==> src/rtl/mainfsm_pkg.sv <==
// Shared encodings for the mainfsm_ws multicycle controller: states,
// datapath mux selects, opcode classes and the decoded control bundle.
package mainfsm_pkg;

    typedef enum logic [3:0] {
        FETCH    = 4'd0,
        DECODE   = 4'd1,
        MEMADR   = 4'd2,
        MEMRD    = 4'd3,
        MEMWB    = 4'd4,
        MEMWR    = 4'd5,
        EXECUTER = 4'd6,
        EXECUTEI = 4'd7,
        ALUWB    = 4'd8,
        BRANCH   = 4'd9,
        BRLINK   = 4'd10,
        MULEX    = 4'd11,
        MULWB    = 4'd12,
        UNDEF    = 4'd13,
        FAULT    = 4'd14
    } state_t;

    localparam logic [1:0] SRCA_REG   = 2'b00;
    localparam logic [1:0] SRCA_PC    = 2'b01;

    localparam logic [1:0] SRCB_REG   = 2'b00;
    localparam logic [1:0] SRCB_IMM   = 2'b01;
    localparam logic [1:0] SRCB_FOUR  = 2'b10;
    localparam logic [1:0] SRCB_ZERO  = 2'b11;

    localparam logic [1:0] RES_ALUOUT = 2'b00;
    localparam logic [1:0] RES_DATA   = 2'b01;
    localparam logic [1:0] RES_ALURES = 2'b10;
    localparam logic [1:0] RES_PROD   = 2'b11;

    localparam logic [1:0] OP_DP  = 2'b00;
    localparam logic [1:0] OP_MEM = 2'b01;
    localparam logic [1:0] OP_BR  = 2'b10;

    typedef struct packed {
        logic       irwrite;
        logic       adrsrc;
        logic [1:0] alusrca;
        logic [1:0] alusrcb;
        logic [1:0] resultsrc;
        logic       nextpc;
        logic       regw;
        logic       linkw;
        logic       memw;
        logic       branch;
        logic       aluop;
        logic       mulstart;
        logic       undef;
        logic       fault;
    } ctrl_t;

endpackage

==> src/rtl/mainfsm_ws_if.sv <==
// Instruction/handshake inputs and datapath control outputs of mainfsm_ws.
// master = controller side, slave = datapath side.
interface mainfsm_ws_if;

    logic [1:0] Op;
    logic [5:0] Funct;
    logic       MulInstr;
    logic       MemReady;

    logic       IRWrite;
    logic       AdrSrc;
    logic [1:0] ALUSrcA;
    logic [1:0] ALUSrcB;
    logic [1:0] ResultSrc;
    logic       NextPC;
    logic       RegW;
    logic       LinkW;
    logic       MemW;
    logic       Branch;
    logic       ALUOp;
    logic       MulStart;
    logic       Undef;
    logic       Fault;
    logic [3:0] State;

    modport master (
        input  Op, Funct, MulInstr, MemReady,
        output IRWrite, AdrSrc, ALUSrcA, ALUSrcB, ResultSrc, NextPC, RegW,
               LinkW, MemW, Branch, ALUOp, MulStart, Undef, Fault, State
    );

    modport slave (
        output Op, Funct, MulInstr, MemReady,
        input  IRWrite, AdrSrc, ALUSrcA, ALUSrcB, ResultSrc, NextPC, RegW,
               LinkW, MemW, Branch, ALUOp, MulStart, Undef, Fault, State
    );

endinterface

==> src/rtl/mainfsm_ws_out.sv <==
// Combinational state-to-control decoder for mainfsm_ws.
// FAULT decoding exists only when MAINFSM_MEM_TIMEOUT_EN is defined.
module mainfsm_ws_out
    import mainfsm_pkg::*;
(
    input  state_t state,
    input  logic   first,
    input  logic   memready,
    input  logic   reset,
    output ctrl_t  ctrl
);

    always_comb begin
        ctrl = '0;
        case (state)
            FETCH: begin
                ctrl.alusrca   = SRCA_PC;
                ctrl.alusrcb   = SRCB_FOUR;
                ctrl.resultsrc = RES_ALURES;
                // Memory-qualified enables are also masked by reset so nothing
                // is committed while the sequence is being aborted.
                ctrl.irwrite   = memready & ~reset;
                ctrl.nextpc    = memready & ~reset;
            end
            DECODE: begin
                ctrl.alusrca   = SRCA_PC;
                ctrl.alusrcb   = SRCB_FOUR;
                ctrl.resultsrc = RES_ALURES;
            end
            EXECUTER: begin
                ctrl.alusrcb = SRCB_REG;
                ctrl.aluop   = 1'b1;
            end
            EXECUTEI: begin
                ctrl.alusrcb = SRCB_IMM;
                ctrl.aluop   = 1'b1;
            end
            ALUWB: begin
                ctrl.regw      = 1'b1;
                ctrl.resultsrc = RES_ALUOUT;
            end
            MEMADR: ctrl.alusrcb = SRCB_IMM;
            MEMRD:  ctrl.adrsrc  = 1'b1;
            MEMWB: begin
                ctrl.regw      = 1'b1;
                ctrl.resultsrc = RES_DATA;
            end
            MEMWR: begin
                ctrl.adrsrc = 1'b1;
                ctrl.memw   = ~reset;
            end
            BRLINK: begin
                ctrl.alusrca   = SRCA_PC;
                ctrl.alusrcb   = SRCB_ZERO;
                ctrl.resultsrc = RES_ALURES;
                ctrl.regw      = 1'b1;
                ctrl.linkw     = 1'b1;
            end
            BRANCH: begin
                ctrl.alusrca   = SRCA_REG;
                ctrl.alusrcb   = SRCB_IMM;
                ctrl.resultsrc = RES_ALURES;
                ctrl.branch    = 1'b1;
            end
            MULEX: ctrl.mulstart = first;
            MULWB: begin
                ctrl.regw      = 1'b1;
                ctrl.resultsrc = RES_PROD;
            end
            UNDEF: ctrl.undef = 1'b1;
`ifdef MAINFSM_MEM_TIMEOUT_EN
            FAULT: ctrl.fault = 1'b1;
`endif
            default: ;
        endcase
    end

endmodule

==> src/rtl/mainfsm_ws.sv <==
// Main multicycle control FSM with memory wait handshake, BL, multi-cycle MUL
// and undefined-instruction trap. Optional MAINFSM_MEM_TIMEOUT_EN adds FAULT.
module mainfsm_ws
    import mainfsm_pkg::*;
#(
    parameter int MUL_CYCLES  = 4,
    parameter int MEM_TIMEOUT = 15,
    parameter int CNT_W       = 4
) (
    input logic          clk,
    input logic          reset,
    mainfsm_ws_if.master bus
);

`ifdef MAINFSM_MEM_TIMEOUT_EN
    localparam bit TMO_EN = 1'b1;
`else
    localparam bit TMO_EN = 1'b0;
`endif
    localparam logic [CNT_W-1:0] MUL_LAST = CNT_W'(MUL_CYCLES);
    localparam logic [CNT_W-1:0] TMO_LAST = CNT_W'(MEM_TIMEOUT);
    localparam logic [CNT_W-1:0] CNT_ONE  = CNT_W'(1);

    state_t           state;
    logic [CNT_W-1:0] cnt;
    logic             first;
    ctrl_t            ctrl;
    logic             unused_funct;

    assign unused_funct = ^bus.Funct[3:1];
    assign first        = (cnt == CNT_ONE);

    // Counter clears by default; only wait states and MULEX keep counting.
    always_ff @(posedge clk or posedge reset) begin
        if (reset) begin
            state <= FETCH;
            cnt   <= '0;
        end else begin
            cnt <= '0;
            case (state)
                FETCH, MEMRD, MEMWR: begin
                    if (bus.MemReady) begin
                        if (state == FETCH)      state <= DECODE;
                        else if (state == MEMRD) state <= MEMWB;
                        else                     state <= FETCH;
                    end else if (TMO_EN && cnt >= TMO_LAST) begin
                        state <= FAULT;
                    end else if (TMO_EN) begin
                        cnt <= cnt + CNT_ONE;
                    end
                end
                DECODE: begin
                    case (bus.Op)
                        OP_DP: begin
                            if (bus.MulInstr) begin
                                state <= MULEX;
                                cnt   <= CNT_ONE;
                            end else if (bus.Funct[5]) begin
                                state <= EXECUTEI;
                            end else begin
                                state <= EXECUTER;
                            end
                        end
                        OP_MEM:  state <= MEMADR;
                        OP_BR:   state <= bus.Funct[4] ? BRLINK : BRANCH;
                        default: state <= UNDEF;
                    endcase
                end
                EXECUTER, EXECUTEI: state <= ALUWB;
                MEMADR:  state <= bus.Funct[0] ? MEMRD : MEMWR;
                BRLINK:  state <= BRANCH;
                MULEX: begin
                    if (cnt >= MUL_LAST) state <= MULWB;
                    else                 cnt   <= cnt + CNT_ONE;
                end
                FAULT:   state <= TMO_EN ? FAULT : FETCH;
                default: state <= FETCH;
            endcase
        end
    end

    mainfsm_ws_out u_out (
        .state    (state),
        .first    (first),
        .memready (bus.MemReady),
        .reset    (reset),
        .ctrl     (ctrl)
    );

    assign bus.IRWrite   = ctrl.irwrite;
    assign bus.AdrSrc    = ctrl.adrsrc;
    assign bus.ALUSrcA   = ctrl.alusrca;
    assign bus.ALUSrcB   = ctrl.alusrcb;
    assign bus.ResultSrc = ctrl.resultsrc;
    assign bus.NextPC    = ctrl.nextpc;
    assign bus.RegW      = ctrl.regw;
    assign bus.LinkW     = ctrl.linkw;
    assign bus.MemW      = ctrl.memw;
    assign bus.Branch    = ctrl.branch;
    assign bus.ALUOp     = ctrl.aluop;
    assign bus.MulStart  = ctrl.mulstart;
    assign bus.Undef     = ctrl.undef;
    assign bus.Fault     = ctrl.fault;
    assign bus.State     = state;

endmodule

==> src/flat_wrapper.sv <==
// flat-port wrapper written by rule: the top's interface ports become plain ports
module mainfsm_ws_flat import mainfsm_pkg::*;
#(
    parameter int MUL_CYCLES  = 4,
    parameter int MEM_TIMEOUT = 15,
    parameter int CNT_W       = 4
)
  (clk, reset, bus_Op, bus_Funct, bus_MulInstr, bus_MemReady, bus_IRWrite, bus_AdrSrc, bus_ALUSrcA, bus_ALUSrcB, bus_ResultSrc, bus_NextPC, bus_RegW, bus_LinkW, bus_MemW, bus_Branch, bus_ALUOp, bus_MulStart, bus_Undef, bus_Fault, bus_State);
  mainfsm_ws_if bus_i ();
  input logic clk;
  input logic reset;
  input wire logic [$bits(bus_i.Op)-1:0] bus_Op;
  input wire logic [$bits(bus_i.Funct)-1:0] bus_Funct;
  input wire logic [$bits(bus_i.MulInstr)-1:0] bus_MulInstr;
  input wire logic [$bits(bus_i.MemReady)-1:0] bus_MemReady;
  output wire logic [$bits(bus_i.IRWrite)-1:0] bus_IRWrite;
  output wire logic [$bits(bus_i.AdrSrc)-1:0] bus_AdrSrc;
  output wire logic [$bits(bus_i.ALUSrcA)-1:0] bus_ALUSrcA;
  output wire logic [$bits(bus_i.ALUSrcB)-1:0] bus_ALUSrcB;
  output wire logic [$bits(bus_i.ResultSrc)-1:0] bus_ResultSrc;
  output wire logic [$bits(bus_i.NextPC)-1:0] bus_NextPC;
  output wire logic [$bits(bus_i.RegW)-1:0] bus_RegW;
  output wire logic [$bits(bus_i.LinkW)-1:0] bus_LinkW;
  output wire logic [$bits(bus_i.MemW)-1:0] bus_MemW;
  output wire logic [$bits(bus_i.Branch)-1:0] bus_Branch;
  output wire logic [$bits(bus_i.ALUOp)-1:0] bus_ALUOp;
  output wire logic [$bits(bus_i.MulStart)-1:0] bus_MulStart;
  output wire logic [$bits(bus_i.Undef)-1:0] bus_Undef;
  output wire logic [$bits(bus_i.Fault)-1:0] bus_Fault;
  output wire logic [$bits(bus_i.State)-1:0] bus_State;
  assign bus_i.Op = bus_Op;
  assign bus_i.Funct = bus_Funct;
  assign bus_i.MulInstr = bus_MulInstr;
  assign bus_i.MemReady = bus_MemReady;
  assign bus_IRWrite = bus_i.IRWrite;
  assign bus_AdrSrc = bus_i.AdrSrc;
  assign bus_ALUSrcA = bus_i.ALUSrcA;
  assign bus_ALUSrcB = bus_i.ALUSrcB;
  assign bus_ResultSrc = bus_i.ResultSrc;
  assign bus_NextPC = bus_i.NextPC;
  assign bus_RegW = bus_i.RegW;
  assign bus_LinkW = bus_i.LinkW;
  assign bus_MemW = bus_i.MemW;
  assign bus_Branch = bus_i.Branch;
  assign bus_ALUOp = bus_i.ALUOp;
  assign bus_MulStart = bus_i.MulStart;
  assign bus_Undef = bus_i.Undef;
  assign bus_Fault = bus_i.Fault;
  assign bus_State = bus_i.State;
  mainfsm_ws #(.MUL_CYCLES(MUL_CYCLES), .MEM_TIMEOUT(MEM_TIMEOUT), .CNT_W(CNT_W)) u_core (.clk(clk), .reset(reset), .bus(bus_i));
endmodule
==> config.mk <==
export PLATFORM = ihp-sg13g2
export DESIGN_NAME = mainfsm_ws_flat
export DESIGN_NICKNAME = d
export VERILOG_FILES = /design/src/rtl/mainfsm_pkg.sv /design/src/rtl/mainfsm_ws_if.sv /design/src/rtl/mainfsm_ws_out.sv /design/src/rtl/mainfsm_ws.sv /design/src/flat_wrapper.sv
export SDC_FILE = /design/constraint.sdc
export NUM_CORES = 1
export LEC_CHECK = 0
export BUFFER_PORTS_ARGS = -buffer_cell sg13g2_buf_2
export CAP_MARGIN = 20
export CORE_AREA = 20 20 83 86
export DETAILED_ROUTE_END_ITERATION = 8
export DIE_AREA = 0 0 103 106
export GPL_ROUTABILITY_DRIVEN = 0
export PLACE_DENSITY = 0.62
export SLEW_MARGIN = 20
export SYNTH_ARGS = -nofsm -noshare
export SYNTH_HDL_FRONTEND = slang
export SYNTH_SLANG_ARGS = --single-unit
==> constraint.sdc <==
create_clock -name clk -period 1.5 [get_ports clk]
set_clock_uncertainty 0.15 [all_clocks]
set_input_delay 0.075 -clock clk [delete_from_list [all_inputs] [get_ports clk]]
set_output_delay 0.075 -clock clk [all_outputs]
set_load 0.01 [all_outputs]
==> results.md, run 1 <==
- Status: complete, no violations
- 1st-iter DRT viols: 31
- Final Max Tran Viols: 0
- Clock Path Buffers: 2
- Final worst path period share: 82.87%
- Post-layout minimum cycle time: 1.243 ns
- Maximum VDD drop: 4919 µV
- Die height: 106 µm
- Clock latency on the worst-skew pair: 0.15 ns
- DRT Metal2 WL: 1202 µm
- Syn Area/Cell: 12.87 µm²
- Taps Inserted: 0
- Placed Area: 0.001290 mm²
- Hold_ws: 0.03154 ns
- Dpl hpwl: 2045 µm
- Critical path's slowest cell: dfrbpq_1
- Initial Utilization: 28.99%
- IO Count: 33
- All-Layer GR Usage: 3.410%
- Crit path arrival time: 1.02 ns
- Gr ovfl total: 0
- Hold Startpoint: bus_Op[0]
- Core ar.: 0.003774 mm²
- Drt wl/cell: 21.40 µm
- Final Cell Area: 0.001355 mm²
- Pwr dens: 763.0 mW/mm²
- Setup tns final: 0 ns
- Placed insts: 110
- WL final: 2482 µm
- Number of global-route vias before repair: 659
- Post-Syn Area: 0.001094 mm²
- Synth Warn #: 1
- Syn Inst Count: 85
- Metal3 wire length: 1264 µm
- Max-fanout violation count: 0
- Via density: 5.379
- Layout cell share with drive strength beyond 1: 29.31%
- Crit. Startpoint: u_core.bus.State[1]$_DFFE_PP0P_
- WL Metal4: 16 µm
- Setup crit end kind: output pin
- Ys flop type: dfrbpq_1
- Fin cells: 116
- Pwr Total: 1034 µW
- Ant diodes: 0
- Residual DRC: 0
- CTS tree: done
- Final setup fails: 0
- H-tree Lvls: 1
- Register area share after synthesis: 31.34%
- CP Cell Sequence: buf_2, nand2b_1, and2_1, nor3_1, buf_2
- Largest net degree at the start of global routing: 9
- Critical R2R Launch: u_core.bus.State[2]$_DFFE_PP0P_
- Worst-Margin Slew: 0.2077 ns
- Area Growth Syn to Fin: 23.88%
- Clock root cell: buf_2
- Worst-path maximum fanout: 8
- # resized after CTS: 0
- Site Rows: 16
- Synth unique cells: 26
- Port bufs: 27
- WP data required: 1.27 ns
- Fmax: 804.5 MHz
- Setup CP Type: flip-flop to output pin
- Unrepaired setup endpoints after global routing: no
- Postcts setup bufs: 0
- Clock-pin slew on the worst setup and hold paths: 0.04 ns
- Final ANT Viol Nets: 0
- Crit path launch type: flip-flop
- Clk sink count: 7
- Via count: 624
- Pre-antenna DRT Iters: 4
- Max_cap viols: 0
- Die Footprint: 0.01092 mm²
- First-pass GRT wire length: 4125 µm
- Leak Pwr: 0.1555 µW
- CTS Buf Count: 3
- Rel. slew slack: 91.72%
- Hold crit path type: input port to flip-flop
- Final hold vios: 0
- Slowest stage delay, CP: 0.28 ns
- Final Net Count: 129
- Die width: 103 µm
- CP dominant cell by count: buf_2
- Post-synthesis register bit count: 7
- Initial antenna violation count: 0
==> critical path: cells and delay by family (launching register included) <==
kind                   cells  cell delay, ns
AND/OR/NAND/NOR            3            0.30
flip-flops                 1            0.28
buffers and inverters      2            0.28
==> Yosys cell counts (3+ instances only) <==
master	number	area [µm²]
or2_1	3	27.22
nor3_1	7	63.50
inv_1	4	21.77
buf_1	4	29.03
nand2b_1	5	45.36
nor2_1	12	87.09
nor4_1	3	32.66
o21ai_1	6	54.43
nor2b_1	3	27.22
a21oi_1	5	45.36
dfrbpq_1	7	342.9
nand2_1	6	43.55
==> per-stage QoR <==
stage          setup WS, ns  util (%)
2_1_floorplan        0.4376         -
3_3_place_gp         0.3347     34.18
3_5_place_dp         0.3398     34.18
4_1_cts              0.2314     35.91
5_1_grt              0.1244     35.91
6_report             0.2570     35.91
==> what timing repair did <==
item,in CTS,in global routing
hold buffers,2,0
hold endpoints to repair,1,0
setup endpoints to repair,0,0
==> flip-flops by register name, summed over array words and instances, names as in the netlist <==
| register | flops |
|---|---|
| u_core.bus.State | 4 |
| u_core.cnt | 3 |
==> layout make-up <==
| class | count | area, µm² |
|---|---|---|
| tie cells | 2 | 14.52 |
| multi-input cells | 65 | 627.8 |
| clock buffers | 3 | 27.22 |
| repair buffers | 34 | 315.7 |
| flip-flops and latches | 7 | 342.9 |
| fillers | 266 | 2419 |
| clock inverters | 1 | 5.443 |
| inverters | 4 | 21.77 |
==> cell usage in the layout (no fill, tap or decap), types with 4 or more instances in the layout <==
| cell | count |
|---|---|
| buf_2 | 31 |
| nor2_1 | 12 |
| nor3_1 | 7 |
| dfrbpq_1 | 7 |
| nand2_1 | 6 |
| o21ai_1 | 6 |
| nand2b_1 | 5 |
| inv_1 | 5 |
| a21oi_1 | 5 |
| buf_1 | 4 |
==> final timing paths <==
kind	depth (start not counted)	to	slack, ns
min reg2reg	1	u_core.cnt[2]$_DFF_PP0_	0.16
max reg2reg	5	u_core.bus.State[2]$_DFFE_PP0P_	0.33
max	5	bus_ALUSrcA[0]	0.26
min	3	u_core.cnt[0]$_DFF_PP0_	0.03
min in group asynchronous	2	u_core.cnt[1]$_DFF_PP0_	0.16
max in group asynchronous	2	u_core.cnt[2]$_DFF_PP0_	1.02
==> per-layer routing <==
layer   share of wire [%]  global-route usage (%)
Metal2                 48                   8.184
Metal3                 51                   5.793
Metal4               0.64                       0
Metal5                  0                       0
==> cell families after synthesis <==
group	after synthesis	synth area share, %
other	1	0.6634
xor gates and xnor gates	3	3.980
muxes	1	1.658
DFF	7	31.34
and+or+nand+nor	47	39.14
buffers and inverters	12	10.61
AOI/OAI and AO/OA	14	12.60
==> power breakdown <==
part           internal [µW]  switching (µW)  total (µW)
Sequential               325            55.8         381
Clock                   41.4            41.6        83.1
Combinational            276             294         570
(Power assumes the default switching activity.)
==> run 2, diff against run 1 <==
--- a/config.mk
+++ b/config.mk
@@ -11,7 +11,7 @@
 export DETAILED_ROUTE_END_ITERATION = 8
 export DIE_AREA = 0 0 103 106
 export GPL_ROUTABILITY_DRIVEN = 0
-export PLACE_DENSITY = 0.62
+export PLACE_DENSITY = 0.63
 export SLEW_MARGIN = 20
 export SYNTH_ARGS = -nofsm -noshare
 export SYNTH_HDL_FRONTEND = slang
==> constraint.sdc (replaced) <==
create_clock -name clk -period 1.1 [get_ports clk]
set_clock_uncertainty 0.15 [all_clocks]
set_input_delay 0.055 -clock clk [delete_from_list [all_inputs] [get_ports clk]]
set_output_delay 0.055 -clock clk [all_outputs]
set_load 0.01 [all_outputs]
==> results.md, run 2 (synthesis results as in run 1) <==
- Sequential cell area: 350.2 µm² (was 342.9 µm²)
- WL Metal4: 9 µm (was 16 µm)
- Gr ovfl total: 0 (unchanged)
- H-tree Lvls: 1 (unchanged)
- Worst-path maximum fanout: 4 (was 8)
- Site Rows: 16 (unchanged)
- Initial antenna violation count: 0 (unchanged)
- DRT Metal2 WL: 1508 µm (was 1202 µm)
- Fin cells: 127 (was 116)
- Ant diodes: 0 (unchanged)
- Final Net Count: 140 (was 129)
- Metal3 wire length: 1269 µm (was 1264 µm)
- Max-fanout violation count: 0 (unchanged)
- Die Footprint: 0.01092 mm² (unchanged)
- CTS tree: done (unchanged)
- Drt wl/cell: 21.94 µm (was 21.40 µm)
- Max_cap viols: 0 (unchanged)
- Leak Pwr: 0.1418 µW (was 0.1555 µW)
- Worst-Margin Slew: 0.1806 ns (was 0.2077 ns)
- Clock Path Buffers: 2 (unchanged)
- Commonest non-fill, non-tap cell in the layout: buf_2 (unchanged)
- Setup tns final: 0 ns (unchanged)
- Dpl hpwl: 2181 µm (was 2045 µm)
- Via count: 672 (was 624)
- IO Count: 33 (unchanged)
- Fmax: 935.0 MHz
- Die height: 106 µm (unchanged)
- Multi-input gate area: 694.9 µm² (was 627.8 µm²)
- All-Layer GR Usage: 3.545% (was 3.410%)
- Placed insts: 118 (was 110)
- Final worst path period share: 97.23%
- Final Max Tran Viols: 0 (unchanged)
- Final setup fails: 0 (unchanged)
- Most frequent cells in the layout: 32 x buf_2, 10 x nor2_1, 10 x buf_1, 6 x o21ai_1 (was 31 x buf_2, 12 x nor2_1, 7 x nor3_1, 7 x dfrbpq_1)
- # fillers: 271 (was 266)
- 1st-iter DRT viols: 21 (was 31)
- Crit path launch type: flip-flop (unchanged)
- Unrepaired setup endpoints after global routing: yes (was no)
- Die width: 103 µm (unchanged)
- Maximum VDD drop: 5769 µV (was 4919 µV)
- Largest net degree at the start of global routing: 9 (unchanged)
- WP data required: 0.89 ns (was 1.27 ns)
- Clk sink count: 7 (unchanged)
- Setup CP Type: flip-flop to output pin (unchanged)
- Core ar.: 0.003774 mm² (unchanged)
- Largest register FFs: 4 (unchanged)
- Taps Inserted: 0 (unchanged)
- Final ANT Viol Nets: 0 (unchanged)
- Number of global-route vias before repair: 707 (was 659)
- Post-layout minimum cycle time: 1.070 ns
- Final hold vios: 0 (unchanged)
- Via density: 5.291 (was 5.379)
- Crit path arrival time: 0.86 ns (was 1.02 ns)
- Port bufs: 27 (unchanged)
- Clock-pin slew on the worst setup and hold paths: 0.05 ns (was 0.04 ns)
- Residual DRC: 0 (unchanged)
- Clock root cell: buf_2 (unchanged)
- CTS Buf Count: 3 (unchanged)
- Pre-antenna DRT Iters: 3 (was 4)
- Area Growth Syn to Fin: 43.12% (was 23.88%)
- Final Cell Area: 0.001566 mm² (was 0.001355 mm²)
- WL final: 2787 µm (was 2482 µm)
- First-pass GRT wire length: 4276 µm (was 4125 µm)
- Hold crit path type: input port to flip-flop (unchanged)
- Placed Area: 0.001364 mm² (was 0.001290 mm²)
- Pwr dens: 1066 mW/mm² (was 763.0 mW/mm²)
- Layout cell share with drive strength beyond 1: 41.73% (was 29.31%)
- Initial Utilization: 28.99% (unchanged)
- Setup crit end kind: output pin (unchanged)
- Rel. slew slack: 92.80% (was 91.72%)
- Clock latency on the worst-skew pair: 0.15 ns (about the same)
- Status: complete, no violations (unchanged)
## run 2: worst max-delay path, cell delays in order, from the launching register on
cell and delay (ns):
dfrbpq_2 0.21, buf_8 0.08, buf_1 0.08, nand2b_1 0.14, nor3_2 0.10, buf_2 0.11
## run 2: what timing repair did
item,4_1_cts,5_1_grt
pin swaps,1,7
hold endpoints to repair,1,0
resized for setup,8,13
hold buffers,2,0
endpoints found under the setup margin,7,12
setup buffers,2,3
## run 2: final timing paths
check	from	end	slack, ns	cells after the start
min reg2reg	u_core.cnt[1]$_DFF_PP0_	u_core.cnt[2]$_DFF_PP0_	0.16	1
min in group asynchronous	reset	u_core.bus.State[0]$_DFFE_PP0P_	0.21	3
max	u_core.bus.State[1]$_DFFE_PP0P_	bus_MemW	0.03	5
max reg2reg	u_core.bus.State[1]$_DFFE_PP0P_	u_core.bus.State[1]$_DFFE_PP0P_	0.04	6
min	bus_Op[0]	u_core.cnt[0]$_DFF_PP0_	0.01	3
max in group asynchronous	reset	u_core.cnt[0]$_DFF_PP0_	0.57	3
## run 2: final cells by class
type,count,area share (%)
Clock buffer,3,1.738
Clock inverter,1,0.3476
Inverter,4,1.390
Multi-Input combinational cell,65,44.38
Sequential cell,7,22.36
Tie cell,2,0.9270
Timing Repair Buffer,45,28.85
## run 2: where the power goes
group,total (µW),internal (µW),switching [µW]
sequential,510,455,54.6
clock,114,56.5,57.1
combinational,1050,537,509
total,1670,1050,621
## run 2: layer usage
layer	vias to the layer above	GRT usage, %	part of all wire (%)
Metal2	303	9.609	54
Metal3	2	5.234	46
Metal1	367	-	-
Metal4	0	0	0.32
Metal5	-	0	0
## run 2: per-stage QoR
step / utilization [%] / power (µW) / hold WS (ns) / setup WS, ns
after global placement: 36.15 / 1368 / 0.1359 / 0.05215
final: 41.49 / 1670 / 0.01372 / 0.03044
after floorplan: - / 1082 / -0.0006991 / 0.05759
after global routing: 41.49 / 1790 / 0.01539 / -0.05107
after CTS: 39.71 / 1603 / 0.006811 / 0.004849
after detailed placement: 36.15 / 1383 / 0.1400 / 0.02196
==> run 3, diff against run 2 <==
--- a/config.mk
+++ b/config.mk
@@ -7,10 +7,11 @@
 export LEC_CHECK = 0
 export BUFFER_PORTS_ARGS = -buffer_cell sg13g2_buf_2
 export CAP_MARGIN = 20
-export CORE_AREA = 20 20 83 86
+export CORE_AREA = 18 18 81 84
 export DETAILED_ROUTE_END_ITERATION = 8
-export DIE_AREA = 0 0 103 106
+export DIE_AREA = 0 0 99 102
 export GPL_ROUTABILITY_DRIVEN = 0
+export GPL_TIMING_DRIVEN = 0
 export PLACE_DENSITY = 0.63
 export SLEW_MARGIN = 20
 export SYNTH_ARGS = -nofsm -noshare
==> results.md, run 3 (synthesis results as in run 1) <==
- CP Cell Sequence: buf_8, buf_16, nand2b_1, and2_1, nor3_2, buf_1, buf_2 (was buf_8, buf_1, nand2b_1, nor3_2, buf_2)
- 1st-iter DRT viols: 31 (was 21)
- # fillers: 251 (was 271)
- Worst-path maximum fanout: 6 (was 4)
- Clk sink count: 7 (unchanged)
- Area Growth Syn to Fin: 81.92% (was 43.12%)
- Slowest stage delay, CP: 0.21 ns (about the same)
- IO Count: 33 (unchanged)
- Final Cell Area: 0.001990 mm² (was 0.001566 mm²)
- Clock root cell: buf_2 (unchanged)
- PnR worst setup slack: -0.04540 ns (was 0.03044 ns)
- Placed Area: 0.001375 mm² (was 0.001364 mm²)
- Initial antenna violation count: 0 (unchanged)
- Setup crit end kind: output pin (unchanged)
- Most frequent cells in the layout: 41 x buf_2, 21 x buf_1, 10 x nor2_1, 9 x buf_8 (was 32 x buf_2, 10 x nor2_1, 10 x buf_1, 6 x o21ai_1)
- Final hold vios: 0 (unchanged)
- Setup CP Type: flip-flop to output pin (unchanged)
- Clock Path Buffers: 2 (unchanged)
- Crit path arrival time: 0.94 ns (was 0.86 ns)
- Final Max Tran Viols: 0 (unchanged)
- Final worst path period share: 104.1% (was 97.23%)
- Clock latency on the worst-skew pair: 0.15 ns (about the same)
- Max_cap viols: 0 (unchanged)
- Largest register FFs: 4 (unchanged)
- Final Net Count: 167 (was 140)
- Leak Pwr: 0.1414 µW (was 0.1418 µW)
- CTS tree: done (unchanged)
- Crit path launch type: flip-flop (unchanged)
- WP data required: 0.89 ns (about the same)
- Hold crit path type: input port to flip-flop (unchanged)
- Post-layout minimum cycle time: 1.145 ns (was 1.070 ns)
- Unrepaired setup endpoints after global routing: yes (unchanged)
- Drt wl/cell: 22.40 µm (was 21.94 µm)
- Fmax: 873.1 MHz (was 935.0 MHz)
- Pwr dens: 1091 mW/mm² (was 1066 mW/mm²)
- Residual DRC: 0 (unchanged)
- Metal3 wire length: 1350 µm (was 1269 µm)
- Status: finished, violations left (was complete, no violations)
- Number of global-route vias before repair: 761 (was 707)
- Pre-antenna DRT Iters: 4 (was 3)
- CTS Buf Count: 3 (unchanged)
- Rel. slew slack: 90.80% (was 92.80%)
- Sequential cell area: 350.2 µm² (unchanged)
- Die Footprint: 0.01010 mm² (was 0.01092 mm²)
- First-pass GRT wire length: 4874 µm (was 4276 µm)
- Via count: 804 (was 672)
- Die height: 102 µm (was 106 µm)
- Taps Inserted: 0 (unchanged)
- Core ar.: 0.004010 mm² (was 0.003774 mm²)
- WL Metal4: 65 µm (was 9 µm)
- Multi-input gate area: 742.1 µm² (was 694.9 µm²)
- Failing checks: negative setup slack
- Largest net degree at the start of global routing: 9 (unchanged)
- Initial Utilization: 27.29% (was 28.99%)
- Clock-pin slew on the worst setup and hold paths: 0.05 ns (about the same)
- DR top layer: Metal4 (unchanged)
- All-Layer GR Usage: 4.370% (was 3.545%)
- Via density: 5.221 (was 5.291)
- Max-fanout violation count: 0 (unchanged)
- Final setup fails: 8 (was 0)
- Dpl hpwl: 2179 µm (was 2181 µm)
- Commonest non-fill, non-tap cell in the layout: buf_2 (unchanged)
- Gr ovfl total: 0 (unchanged)
- Final ANT Viol Nets: 0 (unchanged)
- DRT Metal2 WL: 2035 µm (was 1508 µm)
- Ant diodes: 0 (unchanged)
- Layout cell share with drive strength beyond 1: 50.65% (was 41.73%)
- Setup tns final: -0.1532 ns (was 0 ns)
- Critical path's slowest cell: dfrbpq_2 (unchanged)
- Site Rows: 17 (was 16)
- WL final: 3450 µm (was 2787 µm)
- H-tree Lvls: 1 (unchanged)
- Maximum VDD drop: 6184 µV (was 5769 µV)
- Die width: 99 µm (was 103 µm)
- Port bufs: 27 (unchanged)
- Worst-Margin Slew: 0.2308 ns (was 0.1806 ns)
[run 3: changes by cell type in the layout (fill, tap and decap cells not counted), moves of 2 or more]
cell / previous run / this run
buf_1: 10 / 21
buf_2: 32 / 41
buf_8: 3 / 9
a21oi_1: 5 / 2
a21oi_2: 0 / 3
buf_16: 0 / 2
nand2_1: 5 / 3
nand2_2: 1 / 3
[run 3: area by class of cell]
cell class                      count  area share [%]
Inverter                            4           1.094
Tie cell                            2          0.7293
Timing Repair Buffer               65           35.82
Clock buffer                        3           1.367
Buffer                              7           5.834
Clock inverter                      1          0.2735
Multi-Input combinational cell     65           37.28
Sequential cell                     7           17.59
[run 3: path summary, 6_finish.rpt]
check	startpoint	to	slack (ns)	cells after the start
max	u_core.bus.State[1]$_DFFE_PP0P_	bus_ALUSrcB[1]	-0.05	7
min	bus_MulInstr	u_core.bus.State[3]$_DFFE_PP0P_	0.0005	3
max reg2reg	u_core.bus.State[3]$_DFFE_PP0P_	u_core.bus.State[3]$_DFFE_PP0P_	-0.03	7
min reg2reg	u_core.cnt[1]$_DFF_PP0_	u_core.cnt[2]$_DFF_PP0_	0.17	1
max in group asynchronous	reset	u_core.cnt[1]$_DFF_PP0_	0.62	2
min in group asynchronous	reset	u_core.bus.State[0]$_DFFE_PP0P_	0.16	2
[run 3: worst max-delay path, delay by kind of cell (launching register included)]
kind                   cells  cell delay [ns]
buffers and inverters      4             0.31
and+or+nand+nor            3             0.28
DFF                        1             0.21
[run 3: per-stage QoR]
stage	std cells	worst slack [ns]	total power, µW	utilization [%]	hold WS (ns)
global route	154	-0.09405	2311	49.64	0.004870
finish	154	-0.04540	2171	49.64	0.0005138
global placement	113	0.003121	1381	33.57	0.1381
detailed placement	117	-0.1056	1408	34.30	0.1477
floorplan	86	0.05759	1082	-	-0.0006991
CTS	142	-0.05988	1936	44.16	0.0003794
[run 3: per-layer routing]
layer | up-vias | GRT usage, %
Metal3 | 16 | 6.094
Metal1 | 424 | -
Metal2 | 364 | 11.99
Metal4 | 0 | 0
Metal5 | - | 0
[run 3: timing repair]
| action | CTS | global route |
|---|---|---|
| endpoints found under the setup margin | 17 | 18 |
| endpoints found under the hold margin | 1 | 0 |
| gates resized for setup | 28 | 33 |
| setup buffers | 20 | 17 |
| pin swaps | 7 | 21 |
| hold buffers | 1 | 0 |
[run 3: where the power goes]
part	total, µW	internal [µW]	switching [µW]
Sequential	497	454	42.6
Combinational	1560	897	660
Clock	117	56.6	60.7
